--- src/rtl/dft_tree_fault_profiler.sv ---
// AND-reduction tree with per-node control point and stuck-at injection, plus a fault-sweep
// profiler against a fault-free golden copy. Define OBS_CMP_EN to also detect via level-1 observation points.
module dft_tree_fault_profiler #(
    parameter int              N_IN      = 16,
    parameter int              PATTERNS  = 64,
    parameter logic [N_IN-1:0] LFSR_TAPS = N_IN'(16'hB400),
    parameter logic [N_IN-1:0] SEED      = '1,
    parameter int              CNT_W     = 16,
    localparam int             NODES     = N_IN - 1,
    localparam int             L1        = N_IN / 2,
    localparam int             IW        = $clog2(NODES)
) (
    input  logic             clk,
    input  logic             rst_n,
    input  logic [N_IN-1:0]  in,
    input  logic             test_mode,
    input  logic             cp_en,
    input  logic [IW-1:0]    cp_node,
    input  logic             fault_en,
    input  logic [IW-1:0]    fault_node,
    input  logic             fault_type,
    input  logic             start,
    output logic             out,
    output logic             golden_out,
    output logic [L1-1:0]    obs_point,
    output logic             mismatch,
    output logic             busy,
    output logic             done,
    output logic [CNT_W-1:0] det_count,
    output logic [CNT_W-1:0] undet_count
);

    localparam int              LV       = $clog2(N_IN);
    localparam int              PW       = $clog2(PATTERNS) + 1;
    localparam logic [N_IN-1:0] SEED_EFF = (SEED == '0) ? N_IN'(1) : SEED;

    typedef enum logic [1:0] {S_IDLE, S_APPLY, S_NEXT, S_DONE} state_t;

    state_t            state, state_nxt;
    logic [N_IN-1:0]   lfsr;
    logic [PW-1:0]     pat;
    logic [IW-1:0]     seq_node;
    logic              seq_type;
    logic              det_flag;

    logic [N_IN-1:0]   tin;
    logic              cp_on, f_en, f_val, det_hit;
    logic [IW-1:0]     f_node;
    logic [N_IN-1:0]   lfsr_step;
    logic              pat_last, last_fault;

    assign busy = (state != S_IDLE);
    assign done = (state == S_DONE);

    // While profiling, the LFSR drives the leaves and the sequencer owns the fault site.
    assign tin    = busy ? lfsr : in;
    assign cp_on  = test_mode & cp_en;
    assign f_en   = busy | fault_en;
    assign f_node = busy ? seq_node : fault_node;
    assign f_val  = busy ? seq_type : fault_type;

    // Level l holds heap nodes 2^l-1 .. 2^(l+1)-2; child 2i+1 (lower bits) sits at position 2k below.
    for (genvar l = 0; l < LV; l++) begin : lvl
        localparam int W = 1 << l;
        logic [W-1:0] fv, gv;
        for (genvar k = 0; k < W; k++) begin : nd
            localparam int IDX = W - 1 + k;
            logic a_f, b_f, a_g, b_g, cp_hit, flt_hit;
            if (l == LV - 1) begin : leaf
                assign a_f = tin[2*k];
                assign b_f = tin[2*k+1];
                assign a_g = tin[2*k];
                assign b_g = tin[2*k+1];
            end else begin : inner
                assign a_f = lvl[l+1].fv[2*k];
                assign b_f = lvl[l+1].fv[2*k+1];
                assign a_g = lvl[l+1].gv[2*k];
                assign b_g = lvl[l+1].gv[2*k+1];
            end
            assign cp_hit  = cp_on && (cp_node == IW'(IDX));
            assign flt_hit = f_en && (f_node == IW'(IDX));
            assign gv[k]   = (a_g & b_g) | cp_hit;
            assign fv[k]   = flt_hit ? f_val : ((a_f & b_f) | cp_hit);
        end
    end

    assign out        = lvl[0].fv[0];
    assign golden_out = lvl[0].gv[0];
    assign obs_point  = lvl[LV-1].fv;
    assign mismatch   = out ^ golden_out;

`ifdef OBS_CMP_EN
    assign det_hit = mismatch | (|(obs_point ^ lvl[LV-1].gv));
`else
    assign det_hit = mismatch;
`endif

    assign lfsr_step  = lfsr[0] ? ((lfsr >> 1) ^ LFSR_TAPS) : (lfsr >> 1);
    assign pat_last   = (pat == PW'(PATTERNS - 1));
    assign last_fault = (seq_node == IW'(NODES - 1)) && seq_type;

    always_comb begin
        state_nxt = state;
        case (state)
            S_IDLE:  if (start) state_nxt = S_APPLY;
            S_APPLY: if (pat_last) state_nxt = S_NEXT;
            S_NEXT:  state_nxt = last_fault ? S_DONE : S_APPLY;
            S_DONE:  state_nxt = S_IDLE;
            default: state_nxt = S_IDLE;
        endcase
    end

    always_ff @(posedge clk or negedge rst_n) begin
        if (!rst_n) state <= S_IDLE;
        else        state <= state_nxt;
    end

    always_ff @(posedge clk or negedge rst_n) begin
        if (!rst_n) begin
            lfsr        <= SEED_EFF;
            pat         <= '0;
            seq_node    <= '0;
            seq_type    <= 1'b0;
            det_flag    <= 1'b0;
            det_count   <= '0;
            undet_count <= '0;
        end else begin
            case (state)
                S_IDLE: if (start) begin
                    det_count   <= '0;
                    undet_count <= '0;
                    seq_node    <= '0;
                    seq_type    <= 1'b0;
                    lfsr        <= SEED_EFF;
                    pat         <= '0;
                    det_flag    <= 1'b0;
                end
                S_APPLY: begin
                    det_flag <= det_flag | det_hit;
                    lfsr     <= lfsr_step;
                    pat      <= pat + PW'(1);
                end
                S_NEXT: begin
                    if (det_flag) det_count   <= det_count + CNT_W'(1);
                    else          undet_count <= undet_count + CNT_W'(1);
                    // Fault order: SA0 then SA1 on a node, then the next node.
                    if (!last_fault) begin
                        if (seq_type) begin
                            seq_node <= seq_node + IW'(1);
                            seq_type <= 1'b0;
                        end else begin
                            seq_type <= 1'b1;
                        end
                    end
                    lfsr     <= SEED_EFF;
                    det_flag <= 1'b0;
                    pat      <= '0;
                end
                default: ;
            endcase
        end
    end

endmodule

--- config.mk ---
export PLATFORM = ihp-sg13g2
export DESIGN_NAME = dft_tree_fault_profiler
export DESIGN_NICKNAME = d
export VERILOG_FILES = /design/src/rtl/dft_tree_fault_profiler.sv
export SDC_FILE = /design/constraint.sdc
export NUM_CORES = 1
export LEC_CHECK = 0
export ABC_AREA = 1
export BUFFER_PORTS_ARGS = -buffer_cell sg13g2_buf_1
export CORE_ASPECT_RATIO = 0.8
export CORE_UTILIZATION = 51
export CTS_CLUSTER_DIAMETER = 60
export CTS_CLUSTER_SIZE = 6
export DETAILED_ROUTE_END_ITERATION = 8
export GPL_TIMING_DRIVEN = 0
export PLACE_DENSITY = 0.75
export SLEW_MARGIN = 20
export SYNTH_ARGS = -nofsm -noshare
export SYNTH_HDL_FRONTEND = slang
export SYNTH_SLANG_ARGS = --single-unit
--- constraint.sdc ---
create_clock -name clk -period 2.9 [get_ports clk]
set_input_delay 0.87 -clock clk [delete_from_list [all_inputs] [get_ports clk]]
set_output_delay 0.87 -clock clk [all_outputs]
set_load 0.1 [all_outputs]
### Yosys cells after proc, flatten, opt, wreduce, memory -nomap -nowiden

Index checks and enable logic that the tools add are counted.

* output and inout bits: 45
* flip-flop bits (word level): 63
* input port bits: 31
* word-level logic and storage cells: 184

* mux-type cells: 41
* add/subtract/negate cells: 4
* equal/unequal tests: 39
* reductions and logical operators: 43
* bitwise gates (word level): 49

Operator list (count)
* $mux 16: 6
* $pmux 16 s2: 2
* $eq 4x4->1 const B: 15
* $pmux 16 s3: 1
* $add 16x1->16 const B: 2
* $eq 4x3->1 const B: 8
* $logic_and 1x1->1: 31
* $or 1x1->1: 24
* $and 1x1->1: 23
* $pmux 7 s3: 1
* $mux 1: 19
* $eq 4x2->1 const B: 4
* $mux 4: 4
* $ne 2x2->1 const B: 6
* $reduce_and 3->1: 3
* $eq 4x1->1 const B: 2
* $logic_not 4->1: 2
* $pmux 2 s4: 1
* $pmux 4 s2: 1
* $add 7x1->7 const B: 1
* $eq 7x6->1 const B: 1
* $mux 7: 1
* $mux 2: 3
* $add 4x1->4 const B: 1
* other kinds (11): 14

### Depth between registers and ports, before layout

Gate-level depths: netlist of run 1.

* word-level depth: 17
* depth in mapped cells: 21
* depth with buffers taken out: 20

### Least setup slack after synthesis of run 1

No wires, ideal clock.

* path kind: input port to output port
* from: input port test_mode
* to: output port mismatch
* setup slack: -350 ps
* arrival time: 2380 ps
* stages: 10
* path through: inv_1 -> nor3_1 -> nand2_1 -> o21ai_1 -> a21oi_1 -> o21ai_1 -> a21oi_1 -> inv_1 -> nand3_1 -> and2_1

* elaborated cells on any way between the ends: 68

RTL lines
* from (decl): RTL line 16 `input logic test_mode,`
* $and 1x1->1 (*): RTL line 57 `assign cp_on = test_mode & cp_en;`
* $logic_and 1x1->1: RTL line 80 `assign cp_hit = cp_on && (cp_node == IW'(IDX));`
* $or 1x1->1: RTL line 82 `assign gv[k] = (a_g & b_g) | cp_hit;`
* $and 1x1->1: RTL line 82
* $or 1x1->1: RTL line 82
* $and 1x1->1: RTL line 82
* $or 1x1->1: RTL line 82
* $and 1x1->1: RTL line 82
* $or 1x1->1 (*): RTL line 82
* named net golden_out: RTL line 24 `output logic golden_out,`
* $xor 1x1->1 (*): RTL line 90 `assign mismatch = out ^ golden_out;`
* to (decl): RTL line 26 `output logic mismatch,`

The timed path passes the listed nets; every way through them passes the cells marked *.

### Worst setup path after layout of run 1

* from: input port cp_node[1]
* to: output port mismatch

* word-level cells in the longest chain between the ends: 14
* elaborated cells on any way between the ends: 82

RTL lines
* from (decl): RTL line 18 `input logic [IW-1:0] cp_node,`
* $eq 4x4->1: RTL line 80
* $logic_and 1x1->1: RTL line 80
* $or 1x1->1: RTL line 83 `assign fv[k] = flt_hit ? f_val : ((a_f & b_f) | cp_hit);`
* $mux 1: RTL line 83
* named net lvl[2].nd[2].a_f: RTL line 68 `logic a_f, b_f, a_g, b_g, cp_hit, flt_hit;`
* $and 1x1->1: RTL line 83
* $or 1x1->1: RTL line 83
* $mux 1: RTL line 83
* $and 1x1->1: RTL line 83
* $or 1x1->1: RTL line 83
* $mux 1: RTL line 83
* $and 1x1->1: RTL line 83
* $or 1x1->1: RTL line 83
* $mux 1: RTL line 83
* $xor 1x1->1: RTL line 90

The timed path passes the listed nets, and every way through them passes these cells.

==> results of run 1 <==
flip-flops by register name (all words and copies together) (netlist names):
name / cells
state: 2
undet_count: 16
det_flag: 1
seq_node: 4
lfsr: 16
det_count: 16
pat: 7
seq_type: 1
cell type report:
| cell class | count | area (sq um) | area share (%) |
|---|---|---|---|
| Inverter | 79 | 468 | 5.58 |
| Multi-Input combinational cell | 349 | 3090 | 36.9 |
| Buffer | 16 | 122 | 1.45 |
| Timing Repair Buffer | 131 | 1220 | 14.5 |
| Clock buffer | 17 | 392 | 4.67 |
| Clock inverter | 1 | 5.44 | 0.0649 |
| Sequential cell | 63 | 3090 | 36.8 |
synthesized netlist by cell type, types with 2 or more instances:
master,count,area [sq um]
and2_1,4,36.3
inv_1,78,425
nor2_2,2,21.8
nand2b_1,3,27.2
nor2_1,64,464
xnor2_1,2,29.0
nor2b_2,7,88.9
nand4_1,3,32.7
a21oi_1,22,200
nor2b_1,8,72.6
buf_1,15,109
o21ai_1,60,544
nand3_1,25,227
buf_2,2,18.1
nand2_1,105,762
nor3_1,31,281
dfrbpq_1,63,3090
a21o_1,2,25.4
nand2_2,8,87.1
logic make-up (layout without fill, tap and decap cells):
group | Yosys count | in the layout | share of synthesized area [%]
AND/OR/NAND/NOR | 262 | 262 | 32.3
flip-flops | 63 | 63 | 46.9
XOR/XNOR | 2 | 2 | 0.441
buffers and inverters | 96 | 244 | 8.49
AO/OA/AOI/OAI | 85 | 85 | 11.9
repair_timing:
item	4_1_cts	5_1_grt
endpoints found under the setup margin	11	10
pin swaps	14	26
gates resized for setup	34	51
setup buffers	24	17
cells in the final DEF (no fill, tap or decap), types with 11 or more instances in the layout:
cell        n
buf_8      19
nor3_1     28
buf_1     126
dfrbpq_1   63
nor2_1     59
nand2_2    33
nand3_1    25
buf_2      11
a21oi_1    19
o21ai_1    60
inv_1      71
nand2_1    80
worst reg2reg max path, stage delays in order, from the launching register on:
cell and delay, ns:
dfrbpq_1 0.23, inv_1 0.07, nand2_1 0.04, buf_2 0.08, buf_4 0.11, nand2_1 0.07
nand2_1 0.10, nor2b_2 0.21, nand3_1 0.14, nand2_2 0.07, nand2_2 0.06, nand2_2 0.04
nand2_2 0.04, nand2_1 0.03, nand2_1 0.05, nand2_1 0.04, nand3_1 0.10, nand2_2 0.06
nand3_1 0.11, buf_1 0.11, buf_1 0.08, nand3_1 0.05, nand2_1 0.05
per-layer routing:
layer / GRT usage (%) / share of wire (%)
Metal5: 0 / 0
Metal3: 13.1 / 40
Metal2: 22.6 / 53
Metal4: 0.255 / 6.9
metrics by stage:
| step | setup TNS, ns | power, uW | hold slack (ns) | cells |
|---|---|---|---|---|
| floorplan | -0.0981 | 1150 | 0.265 | 508 |
| global placement | -1.19 | 1170 | 0.275 | 583 |
| detailed placement | -1.42 | 1180 | 0.279 | 605 |
| CTS | -0.469 | 1850 | 0.289 | 647 |
| global route | -1.09 | 1900 | 0.320 | 656 |
| finish | -0.795 | 1840 | 0.285 | 656 |
report_power, final:
part | switching (uW) | internal (uW)
Combinational | 40.2 | 26.3
Clock | 243 | 415
Sequential | 0.519 | 1120
worst min path at each step:
stage                start     end  slack (ns)  cells past startpoint
floorplan           pat[5]  pat[5]        0.26                      2
global placement    pat[5]  pat[5]        0.27                      2
detailed placement  pat[5]  pat[5]        0.28                      2
CTS                 pat[5]  pat[5]        0.29                      2
global route        pat[5]  pat[5]        0.32                      2
finish              pat[5]  pat[5]        0.29                      2
==> run_results.csv, run 1 <==
group,metric,value,unit
status,run_status,"finished, violations left",
status,violations,"fanout limit, setup timing",
sta,finClkSkew,0.00543,ns
die,core,12500,sq um
synthesis,syn_area,6580,sq um
placement,placed_area,7290,sq um
critical_path,crit_path_end_kind,"primary output",
sta,tightest_slew,0.436,ns
layout,nFillCells,620,
cts,clock-sinks,63,
drt,metal3_wirelength,5.86,mm
synthesis,synth_nets,539,
layout,utilization,67.3,%
die,die_x,162,um
synthesis,synthCells,508,
sta,period_share,111,%
critical_path,rrSetupSlack,0.85,ns
critical_path,cp.arrival,2.35,ns
critical_path,worstSetupStartpoint,"cp_node[1]",
critical_path,rr_startpoint,"state[0]",
synthesis,ys_warn_count,1,
synthesis,ys.flop_type,"dfrbpq_1",
layout,insertedDiodeCount,0,
sta,worst_slack,-0.318,ns
drt,routedWlPerCell,22.3,um
drt,drt-metal2-wl,7.78,mm
drt,dr.first_iter.drc_count,386,
die,start_util,52.9,%
placement,place_ws,-0.642,ns
grt,antenna_found_initial,0,
grt,grt_pass1_wl,22.1,mm
synthesis,ys_types,23,
cts,htreeDepth,4,
sta,max_freq,0.311,GHz
cts,cts-buffers-inserted,17,
placement,port_buffers,75,
grt,grtUsageTotal,8.67,%
power_and_ir_drop,ir_worst_vdd,5.18,mV
critical_path,slowest_stage,"o21ai_1",
critical_path,r2r_cells,22,
sta,max_slew_margin,82.6,%
cts,clock_path_buffers,2,
critical_path,path_common_cell,"nand2_2",
drt,first_pass_iters,4,
critical_path,cp.required,2.03,ns
cts,hold_buffers,0,
placement,dp_hpwl,10.5,mm
die,tap_cells,0,
drt,vias_per_cell,5.77,
layout,final_area,8390,sq um
die,die_h,137,um
placement,gp_congestion,0.452,
layout,fin_nets,688,
critical_path,cp-start-kind,"primary input",
worst_hold_path,holdCritPathClass,"reg -> reg",
die,dieArea,22100,sq um
cts,insertion_delay,0.33,ns
cts,cts_tree,"built",
power_and_ir_drop,power_leakage,0.309,uW
critical_path,slowest_delay,0.21,ns
critical_path,path_depth,18,
cts,clock-root-buffer,"buf_4",
synthesis,yosysSeqAreaShare,46.9,%
sta,setup_violations,3,
die,rows,26,
critical_path,worstSetupPathType,"in -> out",
run,cap_violations,0,
sta,rsz0062_at_grt,"yes",
layout,area_growth,27.4,%
critical_path,r2r-end,"det_flag",
critical_path,path_buf_inv,3,
drt,vias,3783,
drt,drc,0,
critical_path,crit_chain,"buf_8 -> inv_2 -> nor3_2 -> nand2_2 -> o21ai_1 -> nand2_1 -> nand2_2 -> nand2_2 -> nand2_2 -> nand2_2 -> nand2_1 -> nand2_1 -> nand2_1 -> nand3_1 -> nand2_2 -> nand3_1 -> and2_2 -> buf_16",
sta,drv_fanout,1,
synthesis,syn_area_per_cell,13.0,sq um
drt,drtAntennaViolNets,0,
sta,final_max_slew_viol_count,0,
die,io_pins,76,
cts,path_clk_slew,0.03,ns
sta,period_minus_slack,3.22,ns
power_and_ir_drop,pwr_density_cell,220,nW/um^2
layout,drive_above_1_share,15.9,%
grt,overflow,0,
critical_path,crit_path_end,"mismatch",
sta,hold_violations,0,
drt,wl_metal4,1.01,mm
synthesis,ys_ff_latch,63,
grt,grt_max_degree,17,
critical_path,cp_max_fo,3,
drt,wirelength,14.6,mm
grt,first_global_vias,3683,
critical_path,crit_family,"simple AND/OR/NAND/NOR gates",
No activity file was read; power rests on OpenSTA's default activity.
==> inputs of run 2 (changes only) <==
--- a/config.mk
+++ b/config.mk
@@ -6,14 +6,14 @@
 export NUM_CORES = 1
 export LEC_CHECK = 0
 export ABC_AREA = 1
-export BUFFER_PORTS_ARGS = -buffer_cell sg13g2_buf_1
 export CORE_ASPECT_RATIO = 0.8
 export CORE_UTILIZATION = 51
 export CTS_CLUSTER_DIAMETER = 60
 export CTS_CLUSTER_SIZE = 6
 export DETAILED_ROUTE_END_ITERATION = 8
+export DONT_BUFFER_PORTS = 1
 export GPL_TIMING_DRIVEN = 0
-export PLACE_DENSITY = 0.75
+export PLACE_DENSITY = 0.68
 export SLEW_MARGIN = 20
 export SYNTH_ARGS = -nofsm -noshare
 export SYNTH_HDL_FRONTEND = slang
==> run_results.csv, run 2 (synthesis results as in run 1) <==
group,metric,value,unit
sta,final_max_slew_viol_count,0,
cts,clock_path_buffers,2,
critical_path,path_common_cell,"nand2_2",
grt,overflow,0,
critical_path,cp.arrival,2.30,ns
placement,dp_hpwl,9.60,mm
critical_path,slowest_stage,"and2_2",
sta,tightest_slew,0.487,ns
power_and_ir_drop,power_leakage,0.325,uW
worst_hold_path,hp-start,"pat[5]",
layout,top_regs,"det_count (16), lfsr (16), undet_count (16)",
cts,path_clk_slew,0.03,ns
status,violations,"fanout limit, setup timing",
placement,placed_area,6680,sq um
critical_path,cp.required,2.03,ns
power_and_ir_drop,ir_worst_vdd,4.04,mV
critical_path,rr_startpoint,"state[0]",
drt,drt-metal2-wl,7.58,mm
critical_path,crit_path_end_kind,"primary output",
die,start_util,52.9,%
worst_hold_path,holdCritPathClass,"reg -> reg",
critical_path,slowest_delay,0.24,ns
grt,grt_pass1_wl,20.7,mm
cts,insertion_delay,0.33,ns
sta,period_minus_slack,3.17,ns
critical_path,cp_max_fo,3,
die,io_pins,76,
die,die_h,137,um
sta,max_slew_margin,80.6,%
critical_path,worstSetupStartpoint,"cp_en",
layout,layout_common_cells,"90 x buf_1, 74 x inv_1, 72 x nand2_1",
die,die_x,162,um
die,dieArea,22100,sq um
sta,setup_violations,4,
grt,grt_max_degree,64,
sta,drv_fanout,1,
die,tap_cells,0,
cts,hold_buffers,0,
status,run_status,"finished, violations left",
drt,vias_per_cell,5.91,
layout,layout_commonest_cell,"buf_1",
drt,vias,3622,
cts,cts_tree,"built",
layout,instances_no_fill,613,
sta,hold_violations,0,
layout,drive_above_1_share,16.8,%
critical_path,crit_chain,"inv_8 -> nor3_2 -> nand2_2 -> o21ai_1 -> nand2_2 -> nand2_2 -> nand2_2 -> nand2_2 -> nand2_2 -> nand2_2 -> nand2_2 -> nand2_1 -> nand3_1 -> nand2_2 -> buf_1 -> nand3_1 -> and2_2",
grt,first_global_vias,3465,
sta,finClkSkew,0.00642,ns
cts,cts-buffers-inserted,17,
sta,hold_ws,0.298,ns
drt,wl_metal4,837,um
cts,htreeDepth,4,
sta,max_freq,0.315,GHz
die,rows,26,
drt,routedWlPerCell,23.1,um
run,cap_violations,0,
layout,final_area,7980,sq um
layout,fin_nets,645,
grt,antenna_found_initial,0,
drt,wirelength,14.1,mm
power_and_ir_drop,power,1810,uW
sta,worst_slack,-0.271,ns
critical_path,crit_family,"simple AND/OR/NAND/NOR gates",
cts,clock-root-buffer,"buf_4",
placement,port_buffers,0,
placement,gp_congestion,0.480,
layout,area_growth,21.2,%
critical_path,cp-start-kind,"primary input",
layout,utilization,64.1,%
drt,drtAntennaViolNets,0,
die,core,12500,sq um
drt,first_pass_iters,4,
drt,metal3_wirelength,5.72,mm
drt,dr.first_iter.drc_count,252,
sta,period_share,109,%
grt,grtUsageTotal,8.09,%
power_and_ir_drop,pwr_density_cell,227,nW/um^2
placement,dp_cells,520,
critical_path,worstSetupPathType,"in -> out",
sta,rsz0062_at_grt,"yes",
layout,insertedDiodeCount,0,
critical_path,path_buf_inv,2,
cts,clock-sinks,63,
drt,drc,0,
run 2: cell count changes in the layout (fill, tap and decap cells not counted), moves of 4 or more:
cell	previous run	this run
buf_1	126	90
buf_16	5	1
inv_2	7	1
nand2_1	80	72
nand2_2	33	41
run 2: worst paths after layout:
check	slack [ns]	cells past startpoint	endpoint
setup / recovery	-0.27	17	mismatch
hold / removal	0.30	2	pat[5]
setup reg to reg	-0.14	38	det_flag
hold reg to reg	0.30	2	pat[5]
max in group asynchronous	2.21	0	det_count[13]
min in group asynchronous	0.64	0	lfsr[5]
run 2: layout make-up:
cell class	count	area [sq um]
fillers	668	4470
multi-input cells	349	3120
inverters	79	504
repair buffers	87	689
clock buffers	17	392
flip-flops and latches	63	3090
clock inverters	1	5.44
plain buffers	17	181
run 2: power by group:
group | switching [uW] | internal (uW) | total (uW)
clock network | 238 | 416 | 654
logic | 21.6 | 12.5 | 34.1
registers | 0.737 | 1120 | 1120
total | 261 | 1550 | 1810
run 2: per-layer routing:
metal	track usage (%)	share of wire, %
Metal3	12.8	40
Metal5	0	0
Metal4	0.447	5.9
Metal2	20.2	54
run 2: tightest hold or removal path, stage by stage (launching register included):
cell      delay, ns
dfrbpq_1       0.18
a21oi_1        0.05
nor2_1         0.04
run 2: what timing repair did:
item / 4_1_cts / 5_1_grt
setup endpoints to repair: 10 / 4
gates resized for setup: 33 / 50
pin swaps: 13 / 35
setup buffers: 38 / 47
run 2: stage by stage:
stage,worst slack (ns),setup TNS [ns]
6_report,-0.271,-0.604
3_5_place_dp,-0.416,-0.703
5_1_grt,-0.402,-1.09
2_1_floorplan,-0.0981,-0.0981
3_3_place_gp,-0.339,-0.536
4_1_cts,-0.170,-0.365
==> inputs of run 3 (changes only) <==
--- a/config.mk
+++ b/config.mk
@@ -6,7 +6,7 @@
 export NUM_CORES = 1
 export LEC_CHECK = 0
 export ABC_AREA = 1
-export CORE_ASPECT_RATIO = 0.8
+export CORE_ASPECT_RATIO = 0.7
 export CORE_UTILIZATION = 51
 export CTS_CLUSTER_DIAMETER = 60
 export CTS_CLUSTER_SIZE = 6
@@ -14,6 +14,7 @@
 export DONT_BUFFER_PORTS = 1
 export GPL_TIMING_DRIVEN = 0
 export PLACE_DENSITY = 0.68
+export SKIP_LAST_GASP = 1
 export SLEW_MARGIN = 20
 export SYNTH_ARGS = -nofsm -noshare
 export SYNTH_HDL_FRONTEND = slang
==> run_results.csv, run 3 (synthesis results as in run 1) <==
group,metric,value,unit
critical_path,cp_max_fo,3,
drt,vias_per_cell,5.80,
critical_path,crit_path_end_kind,"primary output",
status,run_status,"finished, violations left",
die,start_util,53.6,%
cts,htreeDepth,4,
layout,nFillCells,650,
grt,grt_pass1_wl,21.0,mm
cts,clock-root-buffer,"buf_4",
critical_path,worstSetupPathType,"in -> out",
sta,max_slew_margin,80.4,%
drt,drc,0,
sta,max_freq,0.320,GHz
critical_path,slowest_stage,"and2_2",
critical_path,crit_chain,"inv_8 -> nor3_2 -> nand2_2 -> o21ai_1 -> buf_1 -> a21oi_1 -> o21ai_1 -> a21oi_2 -> inv_8 -> nand3_1 -> and2_2",
critical_path,r2r_cells,35,
placement,port_buffers,0,
drt,drtAntennaViolNets,0,
drt,wirelength,13.2,mm
die,dieArea,22200,sq um
die,tap_cells,0,
critical_path,crit_family,"simple AND/OR/NAND/NOR gates",
layout,fin_nets,619,
layout,drive_above_1_share,15.2,%
sta,drv_fanout,1,
placement,dp_hpwl,9.49,mm
die,rows,24,
layout,layout_common_cells,"82 x nand2_1, 74 x inv_1, 65 x buf_1",
layout,top_regs,"det_count (16), lfsr (16), undet_count (16)",
worst_hold_path,min_path_cells,2,
drt,wl_metal4,377,um
critical_path,slowest_delay,0.24,ns
die,io_pins,76,
drt,first_pass_iters,6,
layout,seqCellArea,3090,sq um
layout,multi_input_area,3060,sq um
placement,dp_cells,520,
critical_path,cp-start-kind,"primary input",
die,die_x,171,um
die,core,12300,sq um
power_and_ir_drop,ir_worst_vdd,3.99,mV
critical_path,path_buf_inv,3,
cts,cts_tree,"built",
status,violations,"fanout limit, setup timing",
grt,grtUsageTotal,8.14,%
critical_path,cp.required,2.03,ns
sta,period_minus_slack,3.13,ns
cts,path_clk_slew,0.03,ns
placement,place_ws,-0.443,ns
cts,hold_buffers,0,
sta,tightest_slew,0.491,ns
sta,finClkSkew,0.00354,ns
sta,rsz0062_at_grt,"yes",
critical_path,cp.arrival,2.26,ns
drt,drt-metal2-wl,6.72,mm
cts,insertion_delay,0.32,ns
cts,clock-sinks,63,
run,cap_violations,0,
drt,vias,3406,
layout,insertedDiodeCount,0,
cts,clock_path_buffers,2,
die,die_h,130,um
grt,grt_max_degree,64,
drt,dr.first_iter.drc_count,211,
critical_path,path_depth,11,
worst_hold_path,holdCritPathClass,"reg -> reg",
sta,setup_violations,3,
grt,overflow,0,
layout,area_growth,17.5,%
power_and_ir_drop,pwr_density_cell,234,nW/um^2
layout,layout_commonest_cell,"nand2_1",
sta,final_max_slew_viol_count,0,
drt,routedWlPerCell,22.5,um
sta,hold_violations,0,
grt,first_global_vias,3476,
sta,setup_tns,-0.322,ns
grt,antenna_found_initial,0,
drt,metal3_wirelength,6.09,mm
layout,utilization,63.0,%
cts,cts-buffers-inserted,17,
sta,period_share,108,%
layout,instances_no_fill,587,
sta,worst_slack,-0.228,ns
placement,gp_congestion,0.480,
power_and_ir_drop,power_leakage,0.329,uW
run 3: cell count changes in the layout (fill, tap and decap cells not counted), moves of 2 or more:
cell     change
buf_1       -25
inv_8        +2
nand2_1     +10
nand2_2     -10
run 3: final timing paths:
check / start / end / slack (ns)
max: test_mode / mismatch / -0.23
min: pat[5] / pat[5] / 0.28
max reg2reg: state[1] / det_flag / 0.09
min reg2reg: pat[5] / pat[5] / 0.28
max in group asynchronous: rst_n / det_count[15] / 2.21
min in group asynchronous: rst_n / lfsr[4] / 0.64
run 3: tightest hold or removal path, delay by kind of cell, from the launching register on:
family	cells	cell delay [ns]
compound gates	1	0.04
flops	1	0.17
simple gates	1	0.04
run 3: layout make-up:
cell class | count | area share, %
Timing Repair Buffer | 61 | 6.54
Clock inverter | 1 | 0.0704
Inverter | 79 | 6.40
Clock buffer | 17 | 5.07
Sequential cell | 63 | 39.9
Multi-Input combinational cell | 349 | 39.6
Buffer | 17 | 2.37
run 3: repair_timing:
action,4_1_cts,5_1_grt
resized for setup,39,31
endpoints found under the setup margin,8,7
setup buffers,48,15
pin swaps,16,17
run 3: layer usage:
layer   vias up  share of wire (%)  global-route usage (%)
Metal4        0                2.9                   0.459
Metal5        -                  0                       0
Metal2     1507                 51                    18.4
Metal3       82                 46                    14.1
Metal1     1817                  -                       -
run 3: report_power, final:
part           switching, uW  internal, uW
registers              0.706          1120
logic                   19.7          10.6
clock network            245           415
total                    266          1540
run 3: metrics by stage:
step                      instance area, sq um  hold slack (ns)  total power [uW]
after floorplan                           6590            0.265              1150
after global placement                    6590            0.274              1150
after detailed placement                  6680            0.277              1150
after CTS                                 7570            0.287              1820
after global routing                      7740            0.307              1860
final                                     7740            0.283              1810
